<file path="src/rtl/shift_sequencer_pkg.sv">
// Shared encodings for the shift sequencer: operation codes and FSM states.
// Imported by the control FSM, the step datapath and the testbench so that
// every party decodes op and state identically.
package shift_sequencer_pkg;

  localparam logic [1:0] OP_SLL = 2'b00;
  localparam logic [1:0] OP_SRL = 2'b01;
  localparam logic [1:0] OP_SRA = 2'b10;
  localparam logic [1:0] OP_ROL = 2'b11;

  typedef enum logic [1:0] {
    ST_IDLE  = 2'd0,
    ST_SHIFT = 2'd1,
    ST_DONE  = 2'd2
  } state_t;

endpackage

</file>
<file path="src/rtl/shift_sequencer_step.sv">
// One combinational shift step of 1 or 2 bit positions.
// Ports:
//   i_acc  - current working value
//   i_op   - operation (OP_SLL/OP_SRL/OP_SRA/OP_ROL)
//   i_sel2 - 1: step by 2, 0: step by 1
//   o_acc  - stepped value
module shift_sequencer_step
  import shift_sequencer_pkg::*;
#(
  parameter int WIDTH = 32
) (
  input  logic [WIDTH-1:0] i_acc,
  input  logic [1:0]       i_op,
  input  logic             i_sel2,
  output logic [WIDTH-1:0] o_acc
);

  always_comb begin
    o_acc = i_acc;
    case (i_op)
      OP_SLL: o_acc = i_sel2 ? {i_acc[WIDTH-3:0], 2'b00}
                             : {i_acc[WIDTH-2:0], 1'b0};
      OP_SRL: o_acc = i_sel2 ? {2'b00, i_acc[WIDTH-1:2]}
                             : {1'b0, i_acc[WIDTH-1:1]};
      OP_SRA: o_acc = i_sel2 ? {{2{i_acc[WIDTH-1]}}, i_acc[WIDTH-1:2]}
                             : {i_acc[WIDTH-1], i_acc[WIDTH-1:1]};
      OP_ROL: o_acc = i_sel2 ? {i_acc[WIDTH-3:0], i_acc[WIDTH-1:WIDTH-2]}
                             : {i_acc[WIDTH-2:0], i_acc[WIDTH-1]};
      default: o_acc = i_acc;
    endcase
  end

endmodule

</file>
<file path="src/rtl/shift_sequencer.sv">
// Multi-cycle shifter (sll/srl/sra/rol). Consumes the shift amount 2 bits per
// clock (1 on the final odd step), so a shamt of n costs ceil(n/2) cycles.
// Ports:
//   clk, reset_n  - clock, asynchronous active-low reset
//   start         - request, taken only while ready=1
//   op, shamt     - operation and unsigned shift amount
//   data_in       - operand
//   ready         - a start can be accepted (IDLE or DONE)
//   busy          - stepping (SHIFT)
//   done          - one-cycle pulse, result valid
//   result        - working register, held until the next accepted start
//   o_dbg_state   - current FSM state for observation
//
// Handshake: a transfer happens on a rising edge where start=1 and ready=1.
// ready is decoded from the state register only, so it never depends on start
// in the same cycle; start while ready=0 is dropped, never queued. A start in
// the DONE cycle is accepted, giving back-to-back operation.
module shift_sequencer
  import shift_sequencer_pkg::*;
#(
  parameter int WIDTH = 32,
  parameter int SHW   = 5
) (
  input  logic             clk,
  input  logic             reset_n,
  input  logic             start,
  input  logic [1:0]       op,
  input  logic [SHW-1:0]   shamt,
  input  logic [WIDTH-1:0] data_in,
  output logic             ready,
  output logic             busy,
  output logic             done,
  output logic [WIDTH-1:0] result,
  output logic [1:0]       o_dbg_state
);

  state_t           r_state;
  logic [1:0]       r_op;
  logic [SHW-1:0]   r_rem;
  logic [WIDTH-1:0] r_acc;

  logic             w_sel2;
  logic [SHW-1:0]   w_rem_next;
  logic [WIDTH-1:0] w_step;

  // Take a double step whenever at least two positions remain; the last odd
  // position is a single step that drains rem to zero.
  assign w_sel2     = (r_rem > SHW'(1));
  assign w_rem_next = w_sel2 ? (r_rem - SHW'(2)) : '0;

  shift_sequencer_step #(.WIDTH(WIDTH)) u_step (
    .i_acc  (r_acc),
    .i_op   (r_op),
    .i_sel2 (w_sel2),
    .o_acc  (w_step)
  );

  always_ff @(posedge clk or negedge reset_n) begin
    if (!reset_n) begin
      r_state <= ST_IDLE;
      r_op    <= OP_SLL;
      r_rem   <= '0;
      r_acc   <= '0;
    end else begin
      case (r_state)
        ST_IDLE, ST_DONE: begin
          if (start) begin
            r_op    <= op;
            r_acc   <= data_in;
            r_rem   <= shamt;
            r_state <= (shamt == '0) ? ST_DONE : ST_SHIFT;
          end else begin
            r_state <= ST_IDLE;
          end
        end
        ST_SHIFT: begin
          r_acc <= w_step;
          r_rem <= w_rem_next;
          if (w_rem_next == '0) r_state <= ST_DONE;
        end
        default: r_state <= ST_IDLE;
      endcase
    end
  end

  assign ready       = (r_state != ST_SHIFT);
  assign busy        = (r_state == ST_SHIFT);
  assign done        = (r_state == ST_DONE);
  assign result      = r_acc;
  assign o_dbg_state = r_state;

endmodule

</file>
<file path="config.mk">
export PLATFORM = asap7
export DESIGN_NAME = shift_sequencer
export DESIGN_NICKNAME = d
export VERILOG_FILES = /design/src/rtl/shift_sequencer_pkg.sv /design/src/rtl/shift_sequencer_step.sv /design/src/rtl/shift_sequencer.sv
export SDC_FILE = /design/constraint.sdc
export NUM_CORES = 1
export LEC_CHECK = 0
export ABC_AREA = 0
export BUFFER_PORTS_ARGS = -buffer_cell BUFx2_ASAP7_75t_R
export CORE_AREA = 1 1 14.3 14.5
export CORNER = TC
export CTS_BUF_LIST = BUFx4_ASAP7_75t_R BUFx8_ASAP7_75t_R
export CTS_CLUSTER_SIZE = 24
export DETAILED_ROUTE_END_ITERATION = 12
export DIE_AREA = 0 0 15.3 15.5
export PLACE_DENSITY = 0.56
export SLEW_MARGIN = 20
export SYNTH_ARGS = -nofsm -noshare
export SYNTH_HDL_FRONTEND = slang
export SYNTH_SLANG_ARGS = --single-unit
</file>
<file path="constraint.sdc">
# times in ps, capacitances in fF
create_clock -name clk -period 350 [get_ports clk]
set_input_delay 70 -clock clk [delete_from_list [all_inputs] [get_ports clk]]
set_output_delay 70 -clock clk [all_outputs]
set_load 1 [all_outputs]
</file>
# Word level (Yosys, flattened, before mapping)
# Cells that the tools add are included.
[word_totals]
romBits = 0
regBits = 41
latchBits = 0
n_memories = 0
ramBits = 0
input_bits = 42
output_inout_bits = 37
word_cells = 39
[op_classes]
add_sub_neg = 1
n_shift = 0
n_lt_le_gt_ge = 1
mux = 14
bitwise = 0
n_reduce_logical = 9
eq_ne = 9
mul = 0
div = 0
[ops]
columns = ["op", "n"]
rows = [
  ["one-hot mux 32 bit (4 select lines)", 1],
  ["two-way mux 32 bit", 3],
  ["one-hot mux 32 bit (2 select lines)", 1],
  ["two-way mux 31 bit", 1],
  ["two-way mux 30 bit", 1],
  ["zero test 5 bit", 2],
  ["two-way mux 5 bit", 2],
  ["one-hot mux 5 bit (2 select lines)", 1],
  ["equality test 2 bit, second input constant", 3],
  ["two-way mux 2 bit", 3],
  ["greater-than comparator 5 x 1 -> 1 bit, second input constant", 1],
  ["subtractor 5 x 2 -> 5 bit, second input constant", 1],
  ["equality test 2 x 1 -> 1 bit, second input constant", 2],
  ["zero test 2 bit", 2],
  ["!= test 2 x 1 -> 1 bit, second input constant", 2],
  ["!= test 2 bit, second input constant", 2],
  ["one-hot mux 2 bit (2 select lines)", 1],
  ["AND reduction 2 bit", 2],
  ["AND reduction 3 bit", 1],
  ["nonzero test 2 bit", 1],
  ["OR reduction 2 bit", 1],
]

# Longest topological paths before layout
# Gate-level depths: netlist (run 1).
[logic_depth]
ltp_word = 5
mapped_depth = 6
mapped_depth_nobuf = 5

# By module
# From an unflattened synthesis (run 1), not the netlist that was laid out.
[unflattened]
hier_cells = 416
hier_area_um2 = 50.141
[modules_own_cells]
columns = ["mod", "instances", "cells_each", "area_per_inst_um2", "seq_area_each_um2"]
rows = [
  ["shift_sequencer", 1, 262, 35.138, 15.542],
  ["shift_sequencer_step", 1, 154, 15.003, 0.000],
]

# Worst setup path after synthesis (run 1)
# No wires, ideal clock.
[synth_timing]
kind = "register -> register"
start = "register r_rem[1]"
end = "register r_acc[30], in the netlist result[30]"
t_required_ps = 331.1
path_stages_with_launch = 7
path_slack_ps = 101.7
setup_time_ps = 18.9
t_arrival_ps = 229.4
path_cell_list = "DFFASRHQNx1 > AND4x1 > BUFx6f > BUFx12f > AND3x1 > OA211x2 > OA33x2"
[synth_between]
elab_chain_len = 4
elab_cells_between_ends = 6
cone_classes = "order compare: 1; mux: 5"
[synth_lines]
columns = ["element", "line", "text"]
rows = [
  ["start: declaration", "shift_sequencer.sv:39", "logic [SHW-1:0] r_rem;"],
  ["start signal: assignment", "shift_sequencer.sv:70", "r_rem <= shamt;"],
  ["start signal: assignment", "shift_sequencer.sv:78", "r_rem <= w_rem_next;"],
  ["greater-than comparator 5 x 1 -> 1 bit (*)", "shift_sequencer.sv:48", "assign w_sel2 = (r_rem > SHW'(1));"],
  ["two-way mux 32 bit (tied with other cells)", "shift_sequencer_step.sv:27", "OP_ROL: o_acc = i_sel2 ? {i_acc[WIDTH-3:0], i_acc[WIDTH-1:WIDTH-2]}"],
  ["one-hot mux 32 bit (4 select lines) (*)", "shift_sequencer_step.sv:20", "case (i_op)"],
  ["one-hot mux 32 bit (2 select lines) (*)", "shift_sequencer.sv:65", "case (r_state)"],
  ["end signal: assignment", "shift_sequencer.sv:69", "r_acc <= data_in;"],
  ["end signal: assignment", "shift_sequencer.sv:77", "r_acc <= w_step;"],
  ["end: declaration", "shift_sequencer.sv:40", "logic [WIDTH-1:0] r_acc;"],
]
# Mark *: on every way between the ends. The rest lies on a longest branch, timed or not.
# A chain may end at the register's enable or synchronous reset.

# Final worst setup path (run 1)
[layout_timing]
start = "register r_state[0], in the netlist o_dbg_state[0]"
end = "output port ready"
[layout_between]
elab_chain_len = 1
[layout_lines]
columns = ["element", "line", "text"]
rows = [
  ["start: declaration", "shift_sequencer.sv:37", "state_t r_state;"],
  ["start signal: assignment", "shift_sequencer.sv:71", "r_state <= (shamt == '0) ? ST_DONE : ST_SHIFT;"],
  ["!= test 2 x 1 -> 1 bit", "shift_sequencer.sv:86", "assign ready = (r_state != ST_SHIFT);"],
  ["end: declaration", "shift_sequencer.sv:30", "output logic ready,"],
]
# No other way between the ends.

==> reports/qor.yml, run 1 <==
status:
  status: "complete, no violations"
timing:
  drv_slew: 0
  timing.slew.headroom_pct: 37.6
  layout_setup_ws_ps: 40.2
  fmax_mhz: 3230
  worst_pin_slew_ps: 200
  setup_viol: 0
  skew_ps: 3.22
  tns_ps: 0
  hold_violations: 0
  rsz0062_at_grt: "false"
  fin_crit_sh_pct: 88.5
  timing.final.crit_period_ps: 310
clocking:
  cts_sinks: 41
  cts_tree: "done"
  hold_buffers: 0
  clock_path_buffers: 2
  path_clk_slew_ps: 24
  insertion_delay_ps: 57
  cts_setup_buffers: 1
  cts_buffers: 5
  h-tree-depth: 2
  clk_root_buffer_cell: "BUFx4"
  cts_resized: 0
power:
  power_leakage_nw: 34.6
  pwr-share-seq_pct: 27.3
  power.total_mw: 1.25
  peakVddDrop_mv: 4.28
  power_frac_clock_pct: 7.0
  cellPowerDensity_mw_per_mm2: 23800
  p_int_mw: 0.709
  combPwrFrac_pct: 65.7
  p_sw_mw: 0.543
  p_sw_share_pct: 43.4
synth:
  async_flop_share_pct: 100
  yosys-top-cells-count: "NAND2x1, OR2x2, AO32x1, DFFASRHQNx1, INVx1"
  syn_inst: 345
  synth_top_area_share_pct: 35.8
  synthFlopType: "DFFASRHQNx1"
  synth-seq-cells: 41
  netlist_area_um2: 43.4
  yosysWarnings: 1
  synth_cell_types: 27
  synth_area_leaders: "DFFASRHQNx1, AO32x1, NAND2x1, OR2x2, INVx1"
  yosysSeqAreaShare_pct: 35.8
  syn_avg_cell_area_um2: 0.126
  yosysTopAreaCell: "DFFASRHQNx1"
  synth_most_common_cell: "NAND2x1"
finish:
  antenna_cells: 0
  fin_area_um2: 52.7
  multi_input_area_um2: 23.3
  instances_no_fill: 552
  fill_cells: 890
  area_growth_pct: 21.5
  layout.nets: 495
  regArea_um2: 15.5
  layout-drive-gt1-share_pct: 39.2
critical_path:
  worstSetupPathType: "flip-flop to primary output"
  startpoint_type: "flip-flop"
  cp.arrival_ps: 240
  crit_required_ps: 280
  cp_max_fo: 33
  worstSetupEndpointType: "primary output"
route:
  dr.first_iter.drc_count: 68
  drc_errors: 0
  detail-route-antenna-nets: 0
  dr.pass1.iters: 4
  routed_wl_mm: 1.17
  wl_per_cell_um: 2.11
  viasPerCell: 6.74
  vias: 3723
global_route:
  grt_pass1_wl_mm: 1.78
  grt_usage_pct: 5.91
  grt_pass1_vias: 3528
  grt_max_degree: 71
  overflow: 0
die:
  die_area_um2: 237
  pin_count: 79
  die-height_um: 15.5
  initial_core_util_pct: 24.8
  core_area_um2: 175
  die_w_um: 15.3
  fp-row-count: 49
placement:
  portBuffers: 78
  placed_area_um2: 51.8
  dp.cells: 543
  place_ws_ps: 56.0
  post-dp-hpwl_um: 829
  routabilityCongestion: 0.529
job:
  drv_cap: 0
worst_hold_path:
  hold_class: "input port to flip-flop"
[sequential cells by signal, indices dropped and copies added, names as in the netlist]
| name | flops |
|---|---|
| r_op | 2 |
| o_dbg_state | 2 |
| r_rem | 5 |
| result | 32 |
[worst max-delay path: stages (launching register included)]
cell	delay (ps)
DFFASRHQNx1	67
INVx2	14
NAND2x1	17
BUFx3	47
BUFx2	34
[final timing paths]
path / endpoint / cells after the start / startpoint / slack [ps]
worst max-delay path: ready / 4 / o_dbg_state[0] / 40
min in group asynchronous: result[10] / 1 / reset_n / 45
worst max register to register: result[8] / 5 / r_rem[1] / 48
worst min register to register: r_rem[0] / 2 / r_rem[0] / 72
worst min-delay path: r_rem[4] / 2 / shamt[4] / 34
max in group asynchronous: result[31] / 1 / reset_n / 262
[kinds of logic (layout without fill, tap and decap cells)]
logic type / count (synthesis) / after routing / share of synthesized area, %
AO/OA/AOI/OAI: 88 / 88 / 23.5
XOR/XNOR: 1 / 1 / 0.403
buffers and inverters: 68 / 137 / 10.4
flip-flops: 41 / 41 / 35.8
other: 1 / 41 / 0.101
AND/OR/NAND/NOR: 146 / 146 / 29.8
[final cells by class]
class | count | area share [%]
Inverter | 43 | 3.62
Multi-Input combinational cell | 235 | 44.2
Tap cell | 98 | 5.42
Tie cell | 41 | 3.40
Clock buffer | 8 | 1.55
Sequential cell | 41 | 29.5
Timing Repair Buffer | 86 | 12.3
[power groups by stage]
stage               Sequential (mW)  Combinational, mW  Clock [mW]
floorplan                     0.338              0.700           0
global placement              0.351              0.812           0
detailed placement            0.352              0.815           0
CTS                           0.343              0.825      0.0896
global route                  0.349              0.867      0.0939
finish                        0.342              0.823      0.0876
[cells in the final DEF (no fill, tap or decap), types with 2 or more instances in the layout]
cell type / instances
NOR2x1: 2
AO221x1: 6
OA211x2: 12
OR3x1: 3
BUFx2: 78
INVx2: 2
AND3x1: 11
BUFx3: 7
INVx1: 41
OA21x2: 6
AO32x1: 48
TIEHIx1: 41
DFFASRHQNx1: 41
AND4x1: 4
OR2x2: 53
NAND2x1: 63
BUFx4: 8
AND2x2: 8
AO21x1: 11
OA22x2: 2
[metrics by stage]
stage	util (%)	hold slack (ps)
after floorplan	-	48.8
after global placement	29.6	72.5
after detailed placement	29.6	71.6
after CTS	30.1	31.3
after global routing	30.1	29.2
final	30.1	33.6
[layer usage]
metal / global-route usage, % / wire (um) / part of all wire, % / vias up
M6: 0 / 0 / 0 / 0
M1: - / - / - / 1380
M4: 2.30 / 120 / 10 / 51
M7: 0 / 0 / 0 / -
M3: 11.9 / 562 / 48 / 259
M2: 12.3 / 423 / 36 / 2033
M5: 2.36 / 60 / 5.1 / 0
(Power assumes the default switching activity.)
==> run 2, diff against run 1 <==
--- a/config.mk
+++ b/config.mk
@@ -13,7 +13,7 @@
 export CTS_CLUSTER_SIZE = 24
 export DETAILED_ROUTE_END_ITERATION = 12
 export DIE_AREA = 0 0 15.3 15.5
-export PLACE_DENSITY = 0.56
+export PLACE_DENSITY = 0.57
 export SLEW_MARGIN = 20
 export SYNTH_ARGS = -nofsm -noshare
 export SYNTH_HDL_FRONTEND = slang
==> constraint.sdc (replaced) <==
# times in ps, capacitances in fF
create_clock -name clk -period 270 [get_ports clk]
set_input_delay 54 -clock clk [delete_from_list [all_inputs] [get_ports clk]]
set_output_delay 54 -clock clk [all_outputs]
set_load 1 [all_outputs]
==> run 2 against run 1 <==
Net effect:
- worst setup slack lost 36 ps
- clock power up 28%
- core utilization increased by 1.0 points
- critical path depth up 1
- critical path type is now flip-flop to flip-flop
- highest routed layer unchanged
==> reports/qor.yml, run 2 (synthesis gave the netlist of run 1 again) <==
status:
  status: "complete, no violations"  # unchanged
power:
  power_leakage_nw: 37.1  # was 34.6 nW
  cellPowerDensity_mw_per_mm2: 31500  # was 23800 mW/mm^2
  peakVddDrop_mv: 4.93  # was 4.28 mV
die:
  initial_core_util_pct: 24.8  # unchanged
  core_area_um2: 175  # unchanged
  die_w_um: 15.3  # unchanged
  fp-row-count: 49  # unchanged
  die-height_um: 15.5  # unchanged
  die_area_um2: 237  # unchanged
  pin_count: 79  # unchanged
timing:
  timing.final.crit_period_ps: 266
  drv_slew: 0  # unchanged
  hold-worst-slack_ps: 18.9  # was 33.6 ps
  setup_viol: 0  # unchanged
  skew_ps: 3.41  # was 3.22 ps
  fin_crit_sh_pct: 98.5
  timing.slew.headroom_pct: 34.9  # was 37.6%
  worst_pin_slew_ps: 208  # was 200 ps
  tns_ps: 0  # unchanged
  rsz0062_at_grt: "false"  # unchanged
  fmax_mhz: 3760
  hold_violations: 0  # unchanged
job:
  drv_cap: 0  # unchanged
critical_path:
  crit_chain: "AND4x1, BUFx6f, OR2x2, AO32x1, AO32x1"  # was INVx2, NAND2x1, BUFx3, BUFx2
  worstSetupPathType: "flip-flop to flip-flop"  # was flip-flop to primary output
  worstReg2RegStart: "r_rem[4]"  # was r_rem[1]
  worstSetupEndpointType: "flip-flop"  # was primary output
  crit_required_ps: 312  # was 280 ps
  cp_max_fo: 45  # was 33
  ff2ff_path_depth: 5  # unchanged
  cp_common_cell: "AO32x1"
  regToRegSetupSlack_ps: 4  # was 48 ps
  slowest_stage: "DFFASRHQNx1"  # unchanged
  startpoint_type: "flip-flop"  # unchanged
  max_stage_delay_ps: 62  # was 67 ps
  cp.arrival_ps: 308  # was 240 ps
  r2r-end: "result[5]"  # was result[8]
  startpoint: "r_rem[4]"  # was o_dbg_state[0]
worst_hold_path:
  hold_class: "input port to flip-flop"  # unchanged
  hold_depth: 2  # unchanged
  holdPathEnd: "r_rem[4]"  # unchanged
  hold_start: "shamt[4]"  # unchanged
finish:
  regArea_um2: 15.5  # unchanged
  fill_cells: 869  # was 890
  largest_reg_flops: 32  # unchanged
  antenna_cells: 0  # unchanged
  final_common_cell: "BUFx2"  # unchanged
  layout.nets: 508  # was 495
  area_growth_pct: 25.6  # was 21.5%
  layout-drive-gt1-share_pct: 41.5  # was 39.2%
  layout_common_cells: "BUFx2, NAND2x1, OR2x2"  # unchanged
  multi_input_area_um2: 23.4  # was 23.3 um^2
global_route:
  grt_usage_pct: 6.14  # was 5.91%
  overflow: 0  # unchanged
  grt_pass1_wl_mm: 1.83  # was 1.78 mm
  grt_max_degree: 46  # was 71
  grt_pass1_vias: 3536  # was 3528
route:
  viasPerCell: 6.75  # was 6.74
  dr.first_iter.drc_count: 79  # was 68
  vias: 3813  # was 3723
  detail-route-antenna-nets: 0  # unchanged
  drc_errors: 0  # unchanged
  wl_per_cell_um: 2.16  # was 2.11 um
  dr.pass1.iters: 4  # unchanged
  routed_wl_mm: 1.22  # was 1.17 mm
clocking:
  cts_sinks: 41  # unchanged
  cts_tree: "done"  # unchanged
  clk_root_buffer_cell: "BUFx4"  # unchanged
  clock_path_buffers: 2  # unchanged
  h-tree-depth: 2  # unchanged
  cts_buffers: 5  # unchanged
  insertion_delay_ps: 58  # was 57 ps
  path_clk_slew_ps: 23  # was 24 ps
  hold_buffers: 0  # unchanged
placement:
  portBuffers: 78  # unchanged
  routabilityCongestion: 0.562  # was 0.529
  post-dp-hpwl_um: 905  # was 829 um
## run 2: changes by cell type in the layout (fill, tap and decap cells not counted), sizes merged
cell,previous run,this run
BUF,94,107
## run 2: worst max path at each step
stage                 endpoint  slack [ps]  cells past startpoint
global route         result[5]         0.6                      5
finish               result[5]           4                      5
floorplan           result[30]          22                      6
global placement     result[1]          20                      5
CTS                       busy         0.3                      5
detailed placement   result[1]          14                      5
## run 2: what timing repair did
item / CTS / global route
pin swaps: 0 / 2
gates cloned: 1 / 0
endpoints found under the setup margin: 2 / 27
setup buffers: 2 / 4
resized for setup: 7 / 4
## run 2: routing by layer
| metal | wire length [um] | up-vias | track usage [%] |
|---|---|---|---|
| M1 | - | 1405 | - |
| M2 | 446 | 2070 | 13.4 |
| M3 | 592 | 278 | 12.3 |
| M4 | 124 | 60 | 2.08 |
| M5 | 58 | 0 | 2.22 |
| M6 | 0 | 0 | 0 |
| M7 | 0 | - | 0 |
## run 2: metrics by stage
| step | total power, mW | instance area (um^2) | std cells | util (%) | worst slack, ps |
|---|---|---|---|---|---|
| 2_1_floorplan | 1.35 | 45.2 | 385 | - | 21.7 |
| 4_1_cts | 1.71 | 54.2 | 562 | 31.0 | 0.269 |
| 6_report | 1.72 | 54.5 | 565 | 31.1 | 4.01 |
| 5_1_grt | 1.79 | 54.5 | 565 | 31.1 | 0.640 |
| 3_5_place_dp | 1.57 | 52.9 | 551 | 30.2 | 13.9 |
| 3_3_place_gp | 1.56 | 52.9 | 551 | 30.2 | 20.0 |
## run 2: power breakdown
group	internal [mW]	leakage, nW	total [mW]	switching [mW]
sequential	0.336	7.26	0.430	0.0943
clock	0.0531	0.955	0.112	0.0591
combinational	0.589	28.9	1.18	0.587
## run 2: area by class of cell
class / count / share of cell area, %
Tie cell: 41 / 3.29
Tap cell: 98 / 5.24
Clock buffer: 8 / 1.50
Multi-Input combinational cell: 235 / 43.0
Sequential cell: 41 / 28.5
Timing Repair Buffer: 99 / 14.9
Inverter: 43 / 3.58
## run 2: worst max-delay path, delay by kind of cell, from the launching register on
kind            cells  cell delay (ps)
flops               1               62
buf+inv             1               38
compound gates      2               48
simple gates        2               80
==> run 3, diff against run 2 <==
--- a/config.mk
+++ b/config.mk
@@ -13,7 +13,7 @@
 export CTS_CLUSTER_SIZE = 24
 export DETAILED_ROUTE_END_ITERATION = 12
 export DIE_AREA = 0 0 15.3 15.5
-export PLACE_DENSITY = 0.57
+export PLACE_DENSITY_LB_ADDON = 0.12
 export SLEW_MARGIN = 20
 export SYNTH_ARGS = -nofsm -noshare
 export SYNTH_HDL_FRONTEND = slang
==> run 3 against run 2 <==
Net effect:
- via count shrank 0.71%
- count of clock-buffer cells in the layout is the same
- cell count grew 0.88%
==> reports/qor.yml, run 3 (synthesis gave the netlist of run 1 again) <==
die:
  die-height_um: 15.5  # unchanged
  pin_count: 79  # unchanged
  initial_core_util_pct: 24.8  # unchanged
  die_w_um: 15.3  # unchanged
  core_area_um2: 175  # unchanged
  die_area_um2: 237  # unchanged
  fp-row-count: 49  # unchanged
finish:
  layout.nets: 513  # was 508
  final_common_cell: "BUFx2"  # unchanged
  regArea_um2: 15.5  # unchanged
  multi_input_area_um2: 23.4  # about the same
  fin_area_um2: 54.9  # was 54.5 um^2
  antenna_cells: 0  # unchanged
  largest_reg_flops: 32  # unchanged
  layout_common_cells: "BUFx2, NAND2x1, OR2x2"  # unchanged
  area_growth_pct: 26.4  # was 25.6%
  layout-drive-gt1-share_pct: 41.9  # was 41.5%
  fill_cells: 925  # was 869
clocking:
  cts_buffers: 5  # unchanged
  clock_path_buffers: 2  # unchanged
  clk_root_buffer_cell: "BUFx4"  # unchanged
  h-tree-depth: 2  # unchanged
  cts_sinks: 41  # unchanged
  path_clk_slew_ps: 24  # was 23 ps
  cts_tree: "done"  # unchanged
  insertion_delay_ps: 59  # was 58 ps
route:
  drc_errors: 0  # unchanged
  wl_per_cell_um: 2.19  # was 2.16 um
  wl_m4_um: 76  # was 124 um
  viasPerCell: 6.64  # was 6.75
  dr.first_iter.drc_count: 124  # was 79
  route.m3.wl_um: 588  # was 592 um
  detail-route-antenna-nets: 0  # unchanged
  wl_m2_um: 523  # was 446 um
  routed_wl_mm: 1.25  # was 1.22 mm
  dr.pass1.iters: 3  # was 4
  vias: 3786  # was 3813
timing:
  hold_violations: 0  # unchanged
  timing.slew.headroom_pct: 38.7  # was 34.9%
  fmax_mhz: 3870  # was 3760 MHz
  timing.final.crit_period_ps: 259  # was 266 ps
  fin_crit_sh_pct: 95.8  # was 98.5%
  hold-worst-slack_ps: 18.3  # was 18.9 ps
  setup_viol: 0  # unchanged
  worst_pin_slew_ps: 196  # was 208 ps
  tns_ps: 0  # unchanged
  skew_ps: 3.62  # was 3.41 ps
  rsz0062_at_grt: "false"  # unchanged
  drv_slew: 0  # unchanged
critical_path:
  r2r-end: "result[13]"  # was result[5]
  ff2ff_path_depth: 7  # was 5
  worstSetupEndpointType: "flip-flop"  # unchanged
  crit_required_ps: 311  # was 312 ps
  worstSetupPathType: "flip-flop to flip-flop"  # unchanged
  cp_max_fo: 15  # was 45
  cp.arrival_ps: 300  # was 308 ps
  startpoint_type: "flip-flop"  # unchanged
  worstReg2RegStart: "o_dbg_state[0]"  # was r_rem[4]
  regToRegSetupSlack_ps: 11  # was 4 ps
placement:
  portBuffers: 78  # unchanged
  routabilityCongestion: 0.545  # was 0.562
  placed_area_um2: 52.9  # about the same
  post-dp-hpwl_um: 882  # was 905 um
worst_hold_path:
  hold_depth: 2  # unchanged
  hold_start: "shamt[4]"  # unchanged
  hold_class: "input port to flip-flop"  # unchanged
  holdPathEnd: "r_rem[4]"  # unchanged
global_route:
  grt_max_degree: 42  # was 46
  grt_usage_pct: 6.43  # was 6.14%
  overflow: 0  # unchanged
  grt_pass1_wl_mm: 1.90  # was 1.83 mm
  grt_pass1_vias: 3521  # was 3536
power:
  cellPowerDensity_mw_per_mm2: 31400  # was 31500 mW/mm^2
  peakVddDrop_mv: 4.80  # was 4.93 mV
  power_leakage_nw: 37.7  # was 37.1 nW
  power.total_mw: 1.72  # about the same
status:
  status: "complete, no violations"  # unchanged
job:
  drv_cap: 0  # unchanged
[run 3: cell count changes in the layout (fill, tap and decap cells not counted), sizes merged]
cell / before / now
BUF: 107 / 112
[run 3: through the flow]
stage	std cells	utilization, %	setup WS (ps)
2_1_floorplan	385	-	21.7
3_3_place_gp	552	30.2	18.9
3_5_place_dp	552	30.2	17.4
4_1_cts	564	31.0	0.544
5_1_grt	570	31.3	1.81
6_report	570	31.3	11.5
[run 3: how the worst max path moves through the flow]
stage               slack [ps]  cells after the start            from         end
detailed placement          17                      5  o_dbg_state[0]  result[13]
global route                 2                      7  o_dbg_state[0]  result[13]
CTS                        0.5                      4  o_dbg_state[0]       ready
finish                      11                      7  o_dbg_state[0]  result[13]
floorplan                   22                      6        r_rem[1]  result[30]
global placement            19                      5        r_rem[1]   result[1]
[run 3: final cells by class]
| class | count | share of cell area [%] |
|---|---|---|
| Multi-Input combinational cell | 235 | 42.6 |
| Clock buffer | 8 | 1.49 |
| Tie cell | 41 | 3.27 |
| Inverter | 43 | 3.59 |
| Sequential cell | 41 | 28.3 |
| Timing Repair Buffer | 104 | 15.5 |
| Tap cell | 98 | 5.21 |
[run 3: critical path, cell delays in order (launching register included)]
cell and delay (ps):
DFFASRHQNx1 67, INVx2 18, BUFx3 19, BUFx3 16, AND3x1 27, BUFx3 32, AO32x1 32, AO32x1 26
[run 3: metal layers]
| metal | up-vias | share of wire, % | track usage [%] |
|---|---|---|---|
| M7 | - | 0 | 0 |
| M6 | 0 | 0 | 0 |
| M5 | 0 | 4.7 | 2.31 |
| M4 | 53 | 6.1 | 1.72 |
| M3 | 196 | 47 | 12.4 |
| M2 | 2122 | 42 | 15.0 |
| M1 | 1415 | - | - |
[run 3: repair_timing]
item / in CTS / in global routing
hold buffers: 0 / 0
endpoints found under the setup margin: 2 / 3
gates resized for setup: 7 / 3
gates cloned: 1 / 0
setup buffers: 3 / 6
pin swaps: 0 / 1
[run 3: power by group]
part           switching [mW]  total (mW)  internal (mW)
Combinational           0.575        1.18          0.601
Sequential             0.0959       0.432          0.336
Clock                  0.0616       0.115         0.0531
